[src/rtl/hps_reset_sequencer_if.sv]
// Request/pulse bundle between the FPGA-side reset request logic and hps_reset_sequencer.
// The evt_cnt signal exists only when HPS_RSTSEQ_CNT_EN is defined.
interface hps_reset_sequencer_if;
    logic       cold_req_in;
    logic       warm_req_in;
    logic       dbg_req_in;
    logic       hps_cold_reset;
    logic       hps_warm_reset;
    logic       hps_dbg_reset;
    logic       busy;
    logic [1:0] last_src;
`ifdef HPS_RSTSEQ_CNT_EN
    logic [7:0] evt_cnt;

    modport master (
        output cold_req_in, warm_req_in, dbg_req_in,
        input  hps_cold_reset, hps_warm_reset, hps_dbg_reset, busy, last_src, evt_cnt
    );
    modport slave (
        input  cold_req_in, warm_req_in, dbg_req_in,
        output hps_cold_reset, hps_warm_reset, hps_dbg_reset, busy, last_src, evt_cnt
    );
`else
    modport master (
        output cold_req_in, warm_req_in, dbg_req_in,
        input  hps_cold_reset, hps_warm_reset, hps_dbg_reset, busy, last_src
    );
    modport slave (
        input  cold_req_in, warm_req_in, dbg_req_in,
        output hps_cold_reset, hps_warm_reset, hps_dbg_reset, busy, last_src
    );
`endif
endinterface

[src/rtl/hps_reset_sequencer.sv]
// Edge-triggered, fixed-priority reset pulse sequencer for the HPS cold/warm/debug reset inputs.
// Define HPS_RSTSEQ_CNT_EN to add the saturating grant counter evt_cnt.
module hps_reset_sequencer #(
    parameter int unsigned PULSE_EXT             = 6,
    parameter int unsigned HOLDOFF               = 16,
    parameter int unsigned EDGE_TYPE             = 1,
    parameter int unsigned IGNORE_RST_WHILE_BUSY = 1
) (
    input  logic                  clk,
    input  logic                  reset,
    hps_reset_sequencer_if.slave  bus
);

    typedef enum logic [1:0] {S_IDLE, S_PULSE, S_HOLDOFF} state_e;
    typedef enum logic [1:0] {
        SRC_NONE = 2'd0,
        SRC_COLD = 2'd1,
        SRC_WARM = 2'd2,
        SRC_DBG  = 2'd3
    } src_e;

    localparam logic [7:0] PULSE_LOAD   = 8'(PULSE_EXT - 1);
    localparam logic [7:0] HOLD_LOAD    = (HOLDOFF == 0) ? 8'd0 : 8'(HOLDOFF - 1);
    localparam bit         KEEP_PENDING = (IGNORE_RST_WHILE_BUSY == 0);

    logic [2:0] req;        // bit 0 cold, bit 1 warm, bit 2 debug
    logic [2:0] req_dly_q;
    logic [2:0] edge_det;
    logic [2:0] pend_set;
    logic [2:0] pend_q;
    logic [2:0] pend_d;
    logic [2:0] rst_out_q;
    logic [7:0] cnt_q;
    logic       busy_q;
    logic       preempt;
    logic       busy_exit;
    state_e     state_q;
    src_e       src_q;
    src_e       last_src_q;
    src_e       grant_src;

    function automatic src_e pick_src(input logic [2:0] v);
        if (v[0]) return SRC_COLD;
        if (v[1]) return SRC_WARM;
        if (v[2]) return SRC_DBG;
        return SRC_NONE;
    endfunction

    function automatic logic [2:0] src_mask(input src_e s);
        case (s)
            SRC_COLD: return 3'b001;
            SRC_WARM: return 3'b010;
            SRC_DBG:  return 3'b100;
            default:  return 3'b000;
        endcase
    endfunction

    assign req      = {bus.dbg_req_in, bus.warm_req_in, bus.cold_req_in};
    assign edge_det = (EDGE_TYPE != 0) ? (req & ~req_dly_q) : (~req & req_dly_q);
    assign pend_set = KEEP_PENDING ? edge_det : 3'b000;

    // A cold edge cuts a warm/debug pulse short whatever the busy policy is.
    assign preempt   = (state_q == S_PULSE) && edge_det[0] && (src_q != SRC_COLD);
    // Last busy cycle: the next pulse may be granted here so no idle gap appears.
    assign busy_exit = (cnt_q == 8'd0) &&
                       (((state_q == S_PULSE) && (HOLDOFF == 0)) || (state_q == S_HOLDOFF));

    always_comb begin
        // NOTE: every always_comb output gets a default first so no path can infer a latch.
        grant_src = SRC_NONE;
        if (state_q == S_IDLE) begin
            grant_src = pick_src(edge_det | pend_q);
        end else if (preempt) begin
            grant_src = SRC_COLD;
        end else if (busy_exit) begin
            grant_src = pick_src(pend_q | pend_set);
        end
    end

    assign pend_d = (pend_q | pend_set) & ~src_mask(grant_src);

    // NOTE: sequential state uses non-blocking assignments only, so every register sees
    // pre-edge values regardless of statement order.
    always_ff @(posedge clk) begin
        if (reset) begin
            req_dly_q  <= req;
            pend_q     <= 3'b000;
            state_q    <= S_IDLE;
            cnt_q      <= 8'd0;
            src_q      <= SRC_NONE;
            last_src_q <= SRC_NONE;
            rst_out_q  <= 3'b000;
            busy_q     <= 1'b0;
        end else begin
            req_dly_q <= req;
            pend_q    <= pend_d;
            if (grant_src != SRC_NONE) begin
                state_q    <= S_PULSE;
                cnt_q      <= PULSE_LOAD;
                src_q      <= grant_src;
                last_src_q <= grant_src;
                rst_out_q  <= src_mask(grant_src);
                busy_q     <= 1'b1;
            end else begin
                case (state_q)
                    S_IDLE: ;
                    S_PULSE: begin
                        if (cnt_q == 8'd0) begin
                            rst_out_q <= 3'b000;
                            src_q     <= SRC_NONE;
                            if (HOLDOFF == 0) begin
                                state_q <= S_IDLE;
                                busy_q  <= 1'b0;
                            end else begin
                                state_q <= S_HOLDOFF;
                                cnt_q   <= HOLD_LOAD;
                            end
                        end else begin
                            cnt_q <= cnt_q - 8'd1;
                        end
                    end
                    S_HOLDOFF: begin
                        if (cnt_q == 8'd0) begin
                            state_q <= S_IDLE;
                            busy_q  <= 1'b0;
                        end else begin
                            cnt_q <= cnt_q - 8'd1;
                        end
                    end
                    default: begin
                        state_q   <= S_IDLE;
                        cnt_q     <= 8'd0;
                        src_q     <= SRC_NONE;
                        rst_out_q <= 3'b000;
                        busy_q    <= 1'b0;
                    end
                endcase
            end
        end
    end

    assign bus.hps_cold_reset = rst_out_q[0];
    assign bus.hps_warm_reset = rst_out_q[1];
    assign bus.hps_dbg_reset  = rst_out_q[2];
    assign bus.busy           = busy_q;
    assign bus.last_src       = last_src_q;

`ifdef HPS_RSTSEQ_CNT_EN
    logic [7:0] evt_cnt_q;

    always_ff @(posedge clk) begin
        if (reset) begin
            evt_cnt_q <= 8'd0;
        end else if ((grant_src != SRC_NONE) && (evt_cnt_q != 8'hFF)) begin
            evt_cnt_q <= evt_cnt_q + 8'd1;
        end
    end

    assign bus.evt_cnt = evt_cnt_q;
`endif

endmodule
[src/flat_wrapper.sv]
// flat-port wrapper written by rule: the top's interface ports become plain ports
module hps_reset_sequencer_flat 
#(
    parameter int unsigned PULSE_EXT             = 6,
    parameter int unsigned HOLDOFF               = 16,
    parameter int unsigned EDGE_TYPE             = 1,
    parameter int unsigned IGNORE_RST_WHILE_BUSY = 1
)
  (clk, reset, bus_cold_req_in, bus_warm_req_in, bus_dbg_req_in, bus_hps_cold_reset, bus_hps_warm_reset, bus_hps_dbg_reset, bus_busy, bus_last_src);
  hps_reset_sequencer_if bus_i ();
  input  logic clk;
  input  logic reset;
  input wire logic [$bits(bus_i.cold_req_in)-1:0] bus_cold_req_in;
  input wire logic [$bits(bus_i.warm_req_in)-1:0] bus_warm_req_in;
  input wire logic [$bits(bus_i.dbg_req_in)-1:0] bus_dbg_req_in;
  output wire logic [$bits(bus_i.hps_cold_reset)-1:0] bus_hps_cold_reset;
  output wire logic [$bits(bus_i.hps_warm_reset)-1:0] bus_hps_warm_reset;
  output wire logic [$bits(bus_i.hps_dbg_reset)-1:0] bus_hps_dbg_reset;
  output wire logic [$bits(bus_i.busy)-1:0] bus_busy;
  output wire logic [$bits(bus_i.last_src)-1:0] bus_last_src;
  assign bus_i.cold_req_in = bus_cold_req_in;
  assign bus_i.warm_req_in = bus_warm_req_in;
  assign bus_i.dbg_req_in = bus_dbg_req_in;
  assign bus_hps_cold_reset = bus_i.hps_cold_reset;
  assign bus_hps_warm_reset = bus_i.hps_warm_reset;
  assign bus_hps_dbg_reset = bus_i.hps_dbg_reset;
  assign bus_busy = bus_i.busy;
  assign bus_last_src = bus_i.last_src;
  hps_reset_sequencer #(.PULSE_EXT(PULSE_EXT), .HOLDOFF(HOLDOFF), .EDGE_TYPE(EDGE_TYPE), .IGNORE_RST_WHILE_BUSY(IGNORE_RST_WHILE_BUSY)) u_core (.clk(clk), .reset(reset), .bus(bus_i));
endmodule
[config.mk]
export PLATFORM = asap7
export DESIGN_NAME = hps_reset_sequencer_flat
export DESIGN_NICKNAME = d
export VERILOG_FILES = /design/src/rtl/hps_reset_sequencer_if.sv /design/src/rtl/hps_reset_sequencer.sv /design/src/flat_wrapper.sv
export SDC_FILE = /design/constraint.sdc
export NUM_CORES = 1
export LEC_CHECK = 0
export ABC_CLOCK_PERIOD_IN_PS = 320
export CAP_MARGIN = 20
export CORE_UTILIZATION = 40
export CORNER = BC
export CTS_BUF_LIST = BUFx4_ASAP7_75t_R
export DETAILED_ROUTE_END_ITERATION = 16
export DONT_BUFFER_PORTS = 1
export PLACE_DENSITY = 0.59
export SLEW_MARGIN = 20
export SYNTH_ARGS = -nofsm -noshare
export SYNTH_HDL_FRONTEND = slang
export SYNTH_SLANG_ARGS = --single-unit
[constraint.sdc]
# times in ps, capacitances in fF
create_clock -name clk -period 320 [get_ports clk]
set_clock_uncertainty 5 [all_clocks]
set_input_delay 0 -clock clk [delete_from_list [all_inputs] [get_ports clk]]
set_output_delay 0 -clock clk [all_outputs]
set_load 2 [all_outputs]
---- Yosys cells after proc, flatten, opt, wreduce, memory -nomap -nowiden ----
Cells that the tools add are included.
cells by class
  $add $sub $neg .......................... 1
  equality and inequality tests ........... 15
  mux-type cells .......................... 56
  bitwise logic cells ..................... 6
  reduce and logical (&&, ||, !) cells .... 15
operators by type and width
  operator                                           number
  two-way mux 2 bit                                  18
  two-way mux 1 bit                                  27
  case mux 8 bit (3 select lines)                    1
  two-way mux 8 bit                                  2
  != test 2 x 1 -> 1 bit (second input constant)     5
  two-way mux 3 bit                                  3
  case mux 3 bit (3 select lines)                    1
  zero test 8 bit                                    1
  AND reduction 2 bit                                4
  subtractor 8 x 1 -> 8 bit (second input constant)  1
  bitwise AND 3 bit                                  2
  == test 2 bit (second input constant)              3
  != test 3 x 2 -> 1 bit (second input constant)     2
  NOT 3 bit                                          2
  case mux 2 bit (3 select lines)                    1
  case mux 3 bit (2 select lines)                    1
  AND reduction 3 bit                                2
  OR reduction 2 bit                                 3
  == test 2 x 1 -> 1 bit (second input constant)     2
  != test 2 bit (second input constant)              2
  case mux 2 bit (2 select lines)                    1
  logical AND 1 bit                                  3
  != test 3 bit (second input constant)              1
  bitwise OR 3 bit                                   1
  other kinds (4)                                    4
word-level totals
  flip-flop bits (word level) ............. 24
  input port bits ......................... 5
  word-level logic and storage cells ...... 103

---- Logic depth before layout (Yosys ltp) ----
Gate-level depths: netlist (run 1).
  depth in word-level cells ............... 25
  gate-level depth with buffers ........... 6
  mapped depth without buffers ............ 5

---- Least setup slack after synthesis (run 1) ----
Ideal clock, no wire load.
  kind .................................... flip-flop to flip-flop
  from .................................... register u_core.cnt_q[4]
  to ...................................... register u_core.cnt_q[1]
  library setup time ...................... 15.4 ps
  arrival time ............................ 183.8 ps
  setup slack ............................. 115.9 ps
  cell stages (with the launch flop) ...... 6
  buffers on the path ..................... 0
  period minus slack after synthesis ...... 204.1 ps
  path through ............................ DFFHQNx1 AND5x2 NAND3x1 OR3x2 AND4x2 AND4x2
between the ends
  cells in the longest elaborated chain, start to end .. 7
  elaborated cells between the ends (all ways) .. 11
  classes of those cells .................. eq/ne (1); mux (5); reduce/logical (5)
ends and longest elaborated chain
  element                              line                                                                               RTL
  start, declared                      hps_reset_sequencer.sv:33                                                          logic [7:0] cnt_q;
  start signal, assigned               hps_reset_sequencer.sv:119                                                         cnt_q <= cnt_q - 8'd1;
  start signal, assigned               hps_reset_sequencer.sv:127                                                         cnt_q <= cnt_q - 8'd1;
  zero test 8 bit *                    hps_reset_sequencer.sv:65, hps_reset_sequencer.sv:108, hps_reset_sequencer.sv:123
  logical AND 1 bit                    hps_reset_sequencer.sv:65                                                          assign busy_exit = (cnt_q == 8'd0) &&
  two-way mux 2 bit                    hps_reset_sequencer.sv:75                                                          end else if (busy_exit) begin
  two-way mux 2 bit                    hps_reset_sequencer.sv:73                                                          end else if (preempt) begin
  two-way mux 2 bit                    hps_reset_sequencer.sv:71                                                          if (state_q == S_IDLE) begin
  nonzero test 2 bit                   hps_reset_sequencer.sv:97                                                          if (grant_src != SRC_NONE) begin
  OR reduction 2 bit (no source line)  --
Mark *: on every way between the ends. The rest lies on a longest branch, timed or not.
A chain may end at the register's enable or synchronous reset.

---- Worst setup path in the final report (run 1) ----
  from .................................... register u_core.state_q[1]
  to ...................................... register u_core.cnt_q[1]
between the ends
  cells in the longest elaborated chain, start to end .. 7
  elaborated cells between the ends (all ways) .. 15
  classes of those cells .................. eq/ne (3); mux (4); bitwise (1); reduce/logical (7)
ends and longest elaborated chain
  element                                                  line                                                                              RTL
  start, declared                                          hps_reset_sequencer.sv:37                                                         state_e state_q;
  start signal, assigned                                   hps_reset_sequencer.sv:88                                                         state_q <= S_IDLE;
  start signal, assigned                                   hps_reset_sequencer.sv:98                                                         state_q <= S_PULSE;
  start signal, assigned                                   hps_reset_sequencer.sv:112                                                        state_q <= S_IDLE;
  == test 2 bit or == test 2 x 1 -> 1 bit (tied branches)  hps_reset_sequencer.sv:66, hps_reset_sequencer.sv:105, hps_reset_sequencer.sv:63
  logical AND 1 bit, on equally long branches              hps_reset_sequencer.sv:65, hps_reset_sequencer.sv:63
  two-way mux 2 bit or logical AND 1 bit (tied branches)   hps_reset_sequencer.sv:75, hps_reset_sequencer.sv:63
  two-way mux 2 bit                                        hps_reset_sequencer.sv:73
  two-way mux 2 bit                                        hps_reset_sequencer.sv:71
  nonzero test 2 bit                                       hps_reset_sequencer.sv:97
  OR reduction 2 bit (no source line)                      --
Parallel ways exist; a longest one is shown, timed or not.

==> results_dict.tcl, run 1 <==
set metrics [dict create \
    leakagePower_nw 12.7 \
    grt_max_degree 14 \
    end_kind "flip-flop" \
    grt_pass1_wl_um 535 \
    report.final.slew_viol_count 0 \
    ys.flop_type "DFFHQNx1" \
    synth_top_area_share_pct 38.4 \
    io_pins 11 \
    place_inst 184 \
    hold_viol_final 0 \
    areaGrowthSynthToFinish_pct 17.3 \
    synth_cells 141 \
    vias 1317 \
    grt_remaining_overflow 0 \
    synthTopCellsByCount "DFFHQNx1, INVx1, NAND2x1" \
    whs_path_depth 3 \
    setup_slack_ps 93.9 \
    hold_start "bus_warm_req_in" \
    die_x_um 8.75 \
    wl_m2_um 130 \
    maxCapViolations 0 \
    row_count 24 \
    gp_congestion 0.492 \
    cp-start-kind "flip-flop" \
    cts_tree "built" \
    numCtsBuffers 3 \
    clk_pin_slew_ps 20 \
    setup_tns_ps 0 \
    grt_pass1_vias 1225 \
    cts_htree_levels 1 \
    pre_cts_ws_ps 89.8 \
    whs_endpoint "u_core.src_q[1]" \
    yosysWarningCount 1 \
    antenna_left 0 \
    holdCritPathClass "input port to flip-flop" \
    crit_required_ps 350 \
    setup_viol 0 \
    die_y_um 8.75 \
    clock_latency_ps 40 \
    n_antenna_cell 0 \
    dr.pass1.iters 4 \
    instances_no_fill 212 \
    design.core.area_um2 43.4 \
    synthArstFlopShare_pct 0 \
    netlist_area_um2 18.2 \
    dp_hpwl_um 219 \
    wl_m4_um 20 \
    drive_gt1_share_pct 40.2 \
    synth_top_cell_by_area "DFFHQNx1" \
    path_max_fanout 12 \
    fin_nets 170 \
    final_cell_area_um2 21.4 \
    arrival_ps 256 \
    routed_wl_um 323 \
    placed_cell_area_um2 19.2 \
    status "finished clean" \
    ctsRootBufferMaster "BUFx4" \
    fin_util_pct 49.2 \
    synth_area_leaders "DFFHQNx1, OA211x2, NAND2x1" \
    powerDensity_nw_per_um2 14200 \
    slew_headroom_pct 77.7 \
    syn-num-nets 146 \
    synth-seq-cells 24 \
    yosysUniqueCellTypes 28 \
    fmax_mhz 4420 \
    r2r_slack_ps 94 \
    wl_m3_um 164 \
    finalCriticalPeriod_ps 226 \
    track_usage_pct 5.37 \
    ff2ff_path_depth 5 \
    ctsLongestPathBuffers 2 \
    avgRoutedWirePerCell_um 1.52 \
    r2r_start "u_core.state_q[1]" \
    clkSinkCount 24 \
    cts_setup_buffers 0 \
    die_area_um2 76.5 \
    synth_most_common_cell "DFFHQNx1" \
    tightest_slew_ps 71.4 \
    viasPerCell 6.21 \
    start_util_pct 42.0 \
    synth-seq-area-share_pct 38.4 \
    drc 0 \
    worstSetupPathType "flip-flop to flip-flop" \
    rsz0062_at_grt "no" \
    n_fill_cell 233 \
    drtIter0Drc 46 \
    numPortBuffers 0 \
    timing.rr.end "u_core.cnt_q[1]" \
    post-route-period-util_pct 70.6 \
    syn_avg_cell_area_um2 0.129 \
    vdd_ir_drop_max_uv 2790 \
]
state kept, by name (all words and copies together), names as in the netlist:
signal               cells
u_core.cnt_q             8
u_core.pend_q            3
u_core.req_dly_q         3
u_core.rst_out_q         3
u_core.bus.last_src      2
u_core.src_q             2
u_core.state_q           2
u_core.bus.busy          1
worst max-delay path, stage by stage (launching register included):
cell and delay (ps):
DFFHQNx1 68, INVx1 31, NAND2x1 27, OR3x2 25
AND4x2 35, AND4x2 27
logic make-up after synthesis:
family | Yosys count | synth area share [%]
buffers and inverters | 26 | 7.29
AO/OA/AOI/OAI | 42 | 26.3
adder cells (fa/ha/maj) | 3 | 2.16
AND/OR/NAND/NOR | 45 | 24.9
XOR/XNOR | 1 | 0.881
flip-flops | 24 | 38.4
stage by stage:
step | total power [mW] | hold WS, ps
CTS | 0.304 | 0.993
floorplan | 0.232 | -14.2
global route | 0.311 | 2.25
detailed placement | 0.238 | -14.1
finish | 0.303 | 0.663
global placement | 0.239 | -14.1
layout by cell type, fill, tap and decap left out, types with 2 or more instances in the layout:
master,Yosys,routed
AND2x2,7,7
AND3x1,7,7
AND4x1,2,2
AND4x2,4,4
AO21x1,10,10
AO221x1,3,3
AO22x1,3,3
AOI21x1,4,4
BUFx2,5,24
BUFx4,0,3
DFFHQNx1,24,24
INVx1,20,20
MAJx2,3,3
NAND2x1,11,11
NAND3x1,3,3
NOR2x1,4,4
OA211x2,10,10
OA21x2,6,6
OAI21x1,3,3
OR2x2,2,2
OR3x1,2,2
repair_timing:
item | 4_1_cts | 5_1_grt
endpoints found under the hold margin | 21 | 0
resized for setup | 0 | 0
hold buffers | 24 | 0
worst max path at each step:
stage,endpoint,cells past startpoint,slack (ps),startpoint
6_report,u_core.cnt_q[1],5,94,u_core.state_q[1]
2_1_floorplan,u_core.cnt_q[1],5,116,u_core.cnt_q[4]
3_3_place_gp,u_core.cnt_q[1],5,93,u_core.state_q[1]
3_5_place_dp,u_core.cnt_q[1],5,90,u_core.state_q[1]
5_1_grt,u_core.cnt_q[1],5,87,u_core.state_q[1]
4_1_cts,u_core.cnt_q[1],5,94,u_core.state_q[1]
where the power goes:
group	leakage (nW)	total [mW]	internal (mW)	switching, mW
clock network	0.261	0.0599	0.0237	0.0361
registers	3.86	0.137	0.127	0.00959
logic	8.56	0.106	0.0505	0.0555
total	12.7	0.303	0.201	0.101
layout make-up:
cell class / instances / area (µm²) / share of cell area, %
multi-input cells: 91 / 9.89 / 46.3
clock inverters: 1 / 0.0583 / 0.273
well taps: 48 / 1.40 / 6.55
inverters: 20 / 0.875 / 4.10
flip-flops and latches: 24 / 7.00 / 32.8
repair buffers: 25 / 1.84 / 8.60
clock buffers: 3 / 0.306 / 1.43
routing by layer:
layer  GRT usage (%)  share of wire (%)  vias up
M1                 -                  -      539
M2              11.4                 40      716
M3              11.3                 51       52
M4              1.55                6.2       10
M5              1.68                2.5        0
M6                 0                  0        0
M7                 0                  0        -
Note: power is estimated with default switching activity, not from simulation.
==> run 2: changes to the inputs <==
Settings changed: ABC_CLOCK_PERIOD_IN_PS 320 to 214.
Clock period 320 ps to 214 ps, I/O delays scaled along.
==> results_dict.tcl, run 2 (same netlist as run 1, synthesis figures left out) <==
set metrics [dict create \
    status "finished clean" \
    p_total_mw 0.462 \
    tightest_slew_ps 46.3 \
    clkSinkCount 24 \
    cp-start-kind "flip-flop" \
    die_x_um 8.75 \
    areaGrowthSynthToFinish_pct 20.6 \
    drc 0 \
    fin_nets 177 \
    largest_reg_flops 8 \
    antenna_left 0 \
    drive_gt1_share_pct 42.4 \
    vias 1322 \
    holdCritPathClass "input port to flip-flop" \
    ctsRootBufferMaster "BUFx4" \
    vdd_ir_drop_max_uv 3630 \
    numCtsBuffers 3 \
    clock_latency_ps 40 \
    setup_viol 0 \
    drtIter0Drc 18 \
    slowest_delay_ps 44 \
    viasPerCell 6.06 \
    n_fill_cell 241 \
    dp_hpwl_um 244 \
    layout_common_cells "DFFHQNx1, BUFx2, INVx1" \
    grt_max_degree 13 \
    mostFrequentLayoutCell "DFFHQNx1" \
    leakagePower_nw 13.6 \
    arrival_ps 226 \
    seqCellArea_um2 7.00 \
    worstSetupPathType "flip-flop to flip-flop" \
    grt_pass1_vias 1369 \
    numPortBuffers 0 \
    path_max_fanout 6 \
    routed_wl_um 338 \
    cts_setup_buffers 0 \
    grt_pass1_wl_um 582 \
    setup_tns_ps 0 \
    post-route-period-util_pct 91.9 \
    start_util_pct 42.0 \
    timing.hold.ws_ps 0.702 \
    hold_viol_final 0 \
    cts_tree "built" \
    fmax_mhz 5090 \
    crit_required_ps 243 \
    n_antenna_cell 0 \
    die_area_um2 76.5 \
    track_usage_pct 5.81 \
    powerDensity_nw_per_um2 21100 \
    io_pins 11 \
    row_count 24 \
    gp_congestion 0.496 \
    dr.pass1.iters 3 \
    multiInputGateArea_um2 9.89 \
    ctsLongestPathBuffers 2 \
    design.core.area_um2 43.4 \
    rsz0062_at_grt "no" \
    die_y_um 8.75 \
    cpMaxStageDelayCell "DFFHQNx1" \
    end_kind "flip-flop" \
    regMostFlops "u_core.cnt_q" \
    maxCapViolations 0 \
    cts_htree_levels 1 \
    avgRoutedWirePerCell_um 1.55 \
    crit_chain "AND5x2 > AND3x2 > AOI22x1 > BUFx3 > AND4x2 > AO32x1" \
    slew_headroom_pct 85.5 \
    clk_pin_slew_ps 19 \
    grt_remaining_overflow 0 \
    finalCriticalPeriod_ps 197 \
    report.final.slew_viol_count 0 \
]
## run 2: changes by cell type in the layout (fill, tap and decap cells not counted), sizes merged
| cell | before | now |
|---|---|---|
| BUF | 28 | 35 |
| INV | 21 | 20 |
## run 2: path summary, 6_finish.rpt
| kind | from | end | slack, ps | cells after the start |
|---|---|---|---|---|
| hold reg to reg | u_core.cnt_q[7] | u_core.cnt_q[7] | 40 | 2 |
| setup reg to reg | u_core.cnt_q[1] | u_core.rst_out_q[2] | 17 | 6 |
| setup / recovery | u_core.cnt_q[1] | u_core.rst_out_q[2] | 17 | 6 |
| hold / removal | bus_cold_req_in | u_core.req_dly_q[0] | 0.7 | 5 |
## run 2: power by group
group          total [mW]  internal (mW)  switching, mW
Clock              0.0841         0.0341         0.0501
Sequential          0.201          0.190         0.0105
Combinational       0.177         0.0872         0.0902
## run 2: final cells by class
type                            count  share of cell area (%)
Inverter                           20                    3.98
Multi-Input combinational cell     91                    45.0
Timing Repair Buffer               32                    11.4
Tap cell                           48                    6.37
Clock buffer                        3                    1.39
Sequential cell                    24                    31.9
## run 2: layer usage
layer  global-route usage (%)  up-vias  wire length (µm)
M1                          -      552                 -
M2                       12.0      731               139
M3                       12.8       32               176
M4                       1.66        7                15
M5                       1.46        0                 6
M6                          0        0                 0
M7                          0        -                 0
## run 2: what timing repair did
action | 4_1_cts | 5_1_grt
resized for setup | 0 | 0
hold buffers | 21 | 0
hold endpoints to repair | 21 | 0
## run 2: per-stage QoR
stage               cell area (µm²)  worst slack (ps)  std cells  util [%]
detailed placement             20.1              13.2        194      46.4
floorplan                      18.2              9.88        141         -
global placement               20.1              16.7        194      46.4
global route                   22.0              12.5        218      50.6
finish                         22.0              17.4        218      50.6
CTS                            22.0              18.0        218      50.6
## run 2: worst max-delay path: cells and delay by family, from the launching register on
| kind | cells | cell delay, ps |
|---|---|---|
| AO/OA/AOI/OAI | 2 | 38 |
| flip-flops | 1 | 44 |
| AND/OR/NAND/NOR | 3 | 83 |
| buffers and inverters | 1 | 20 |
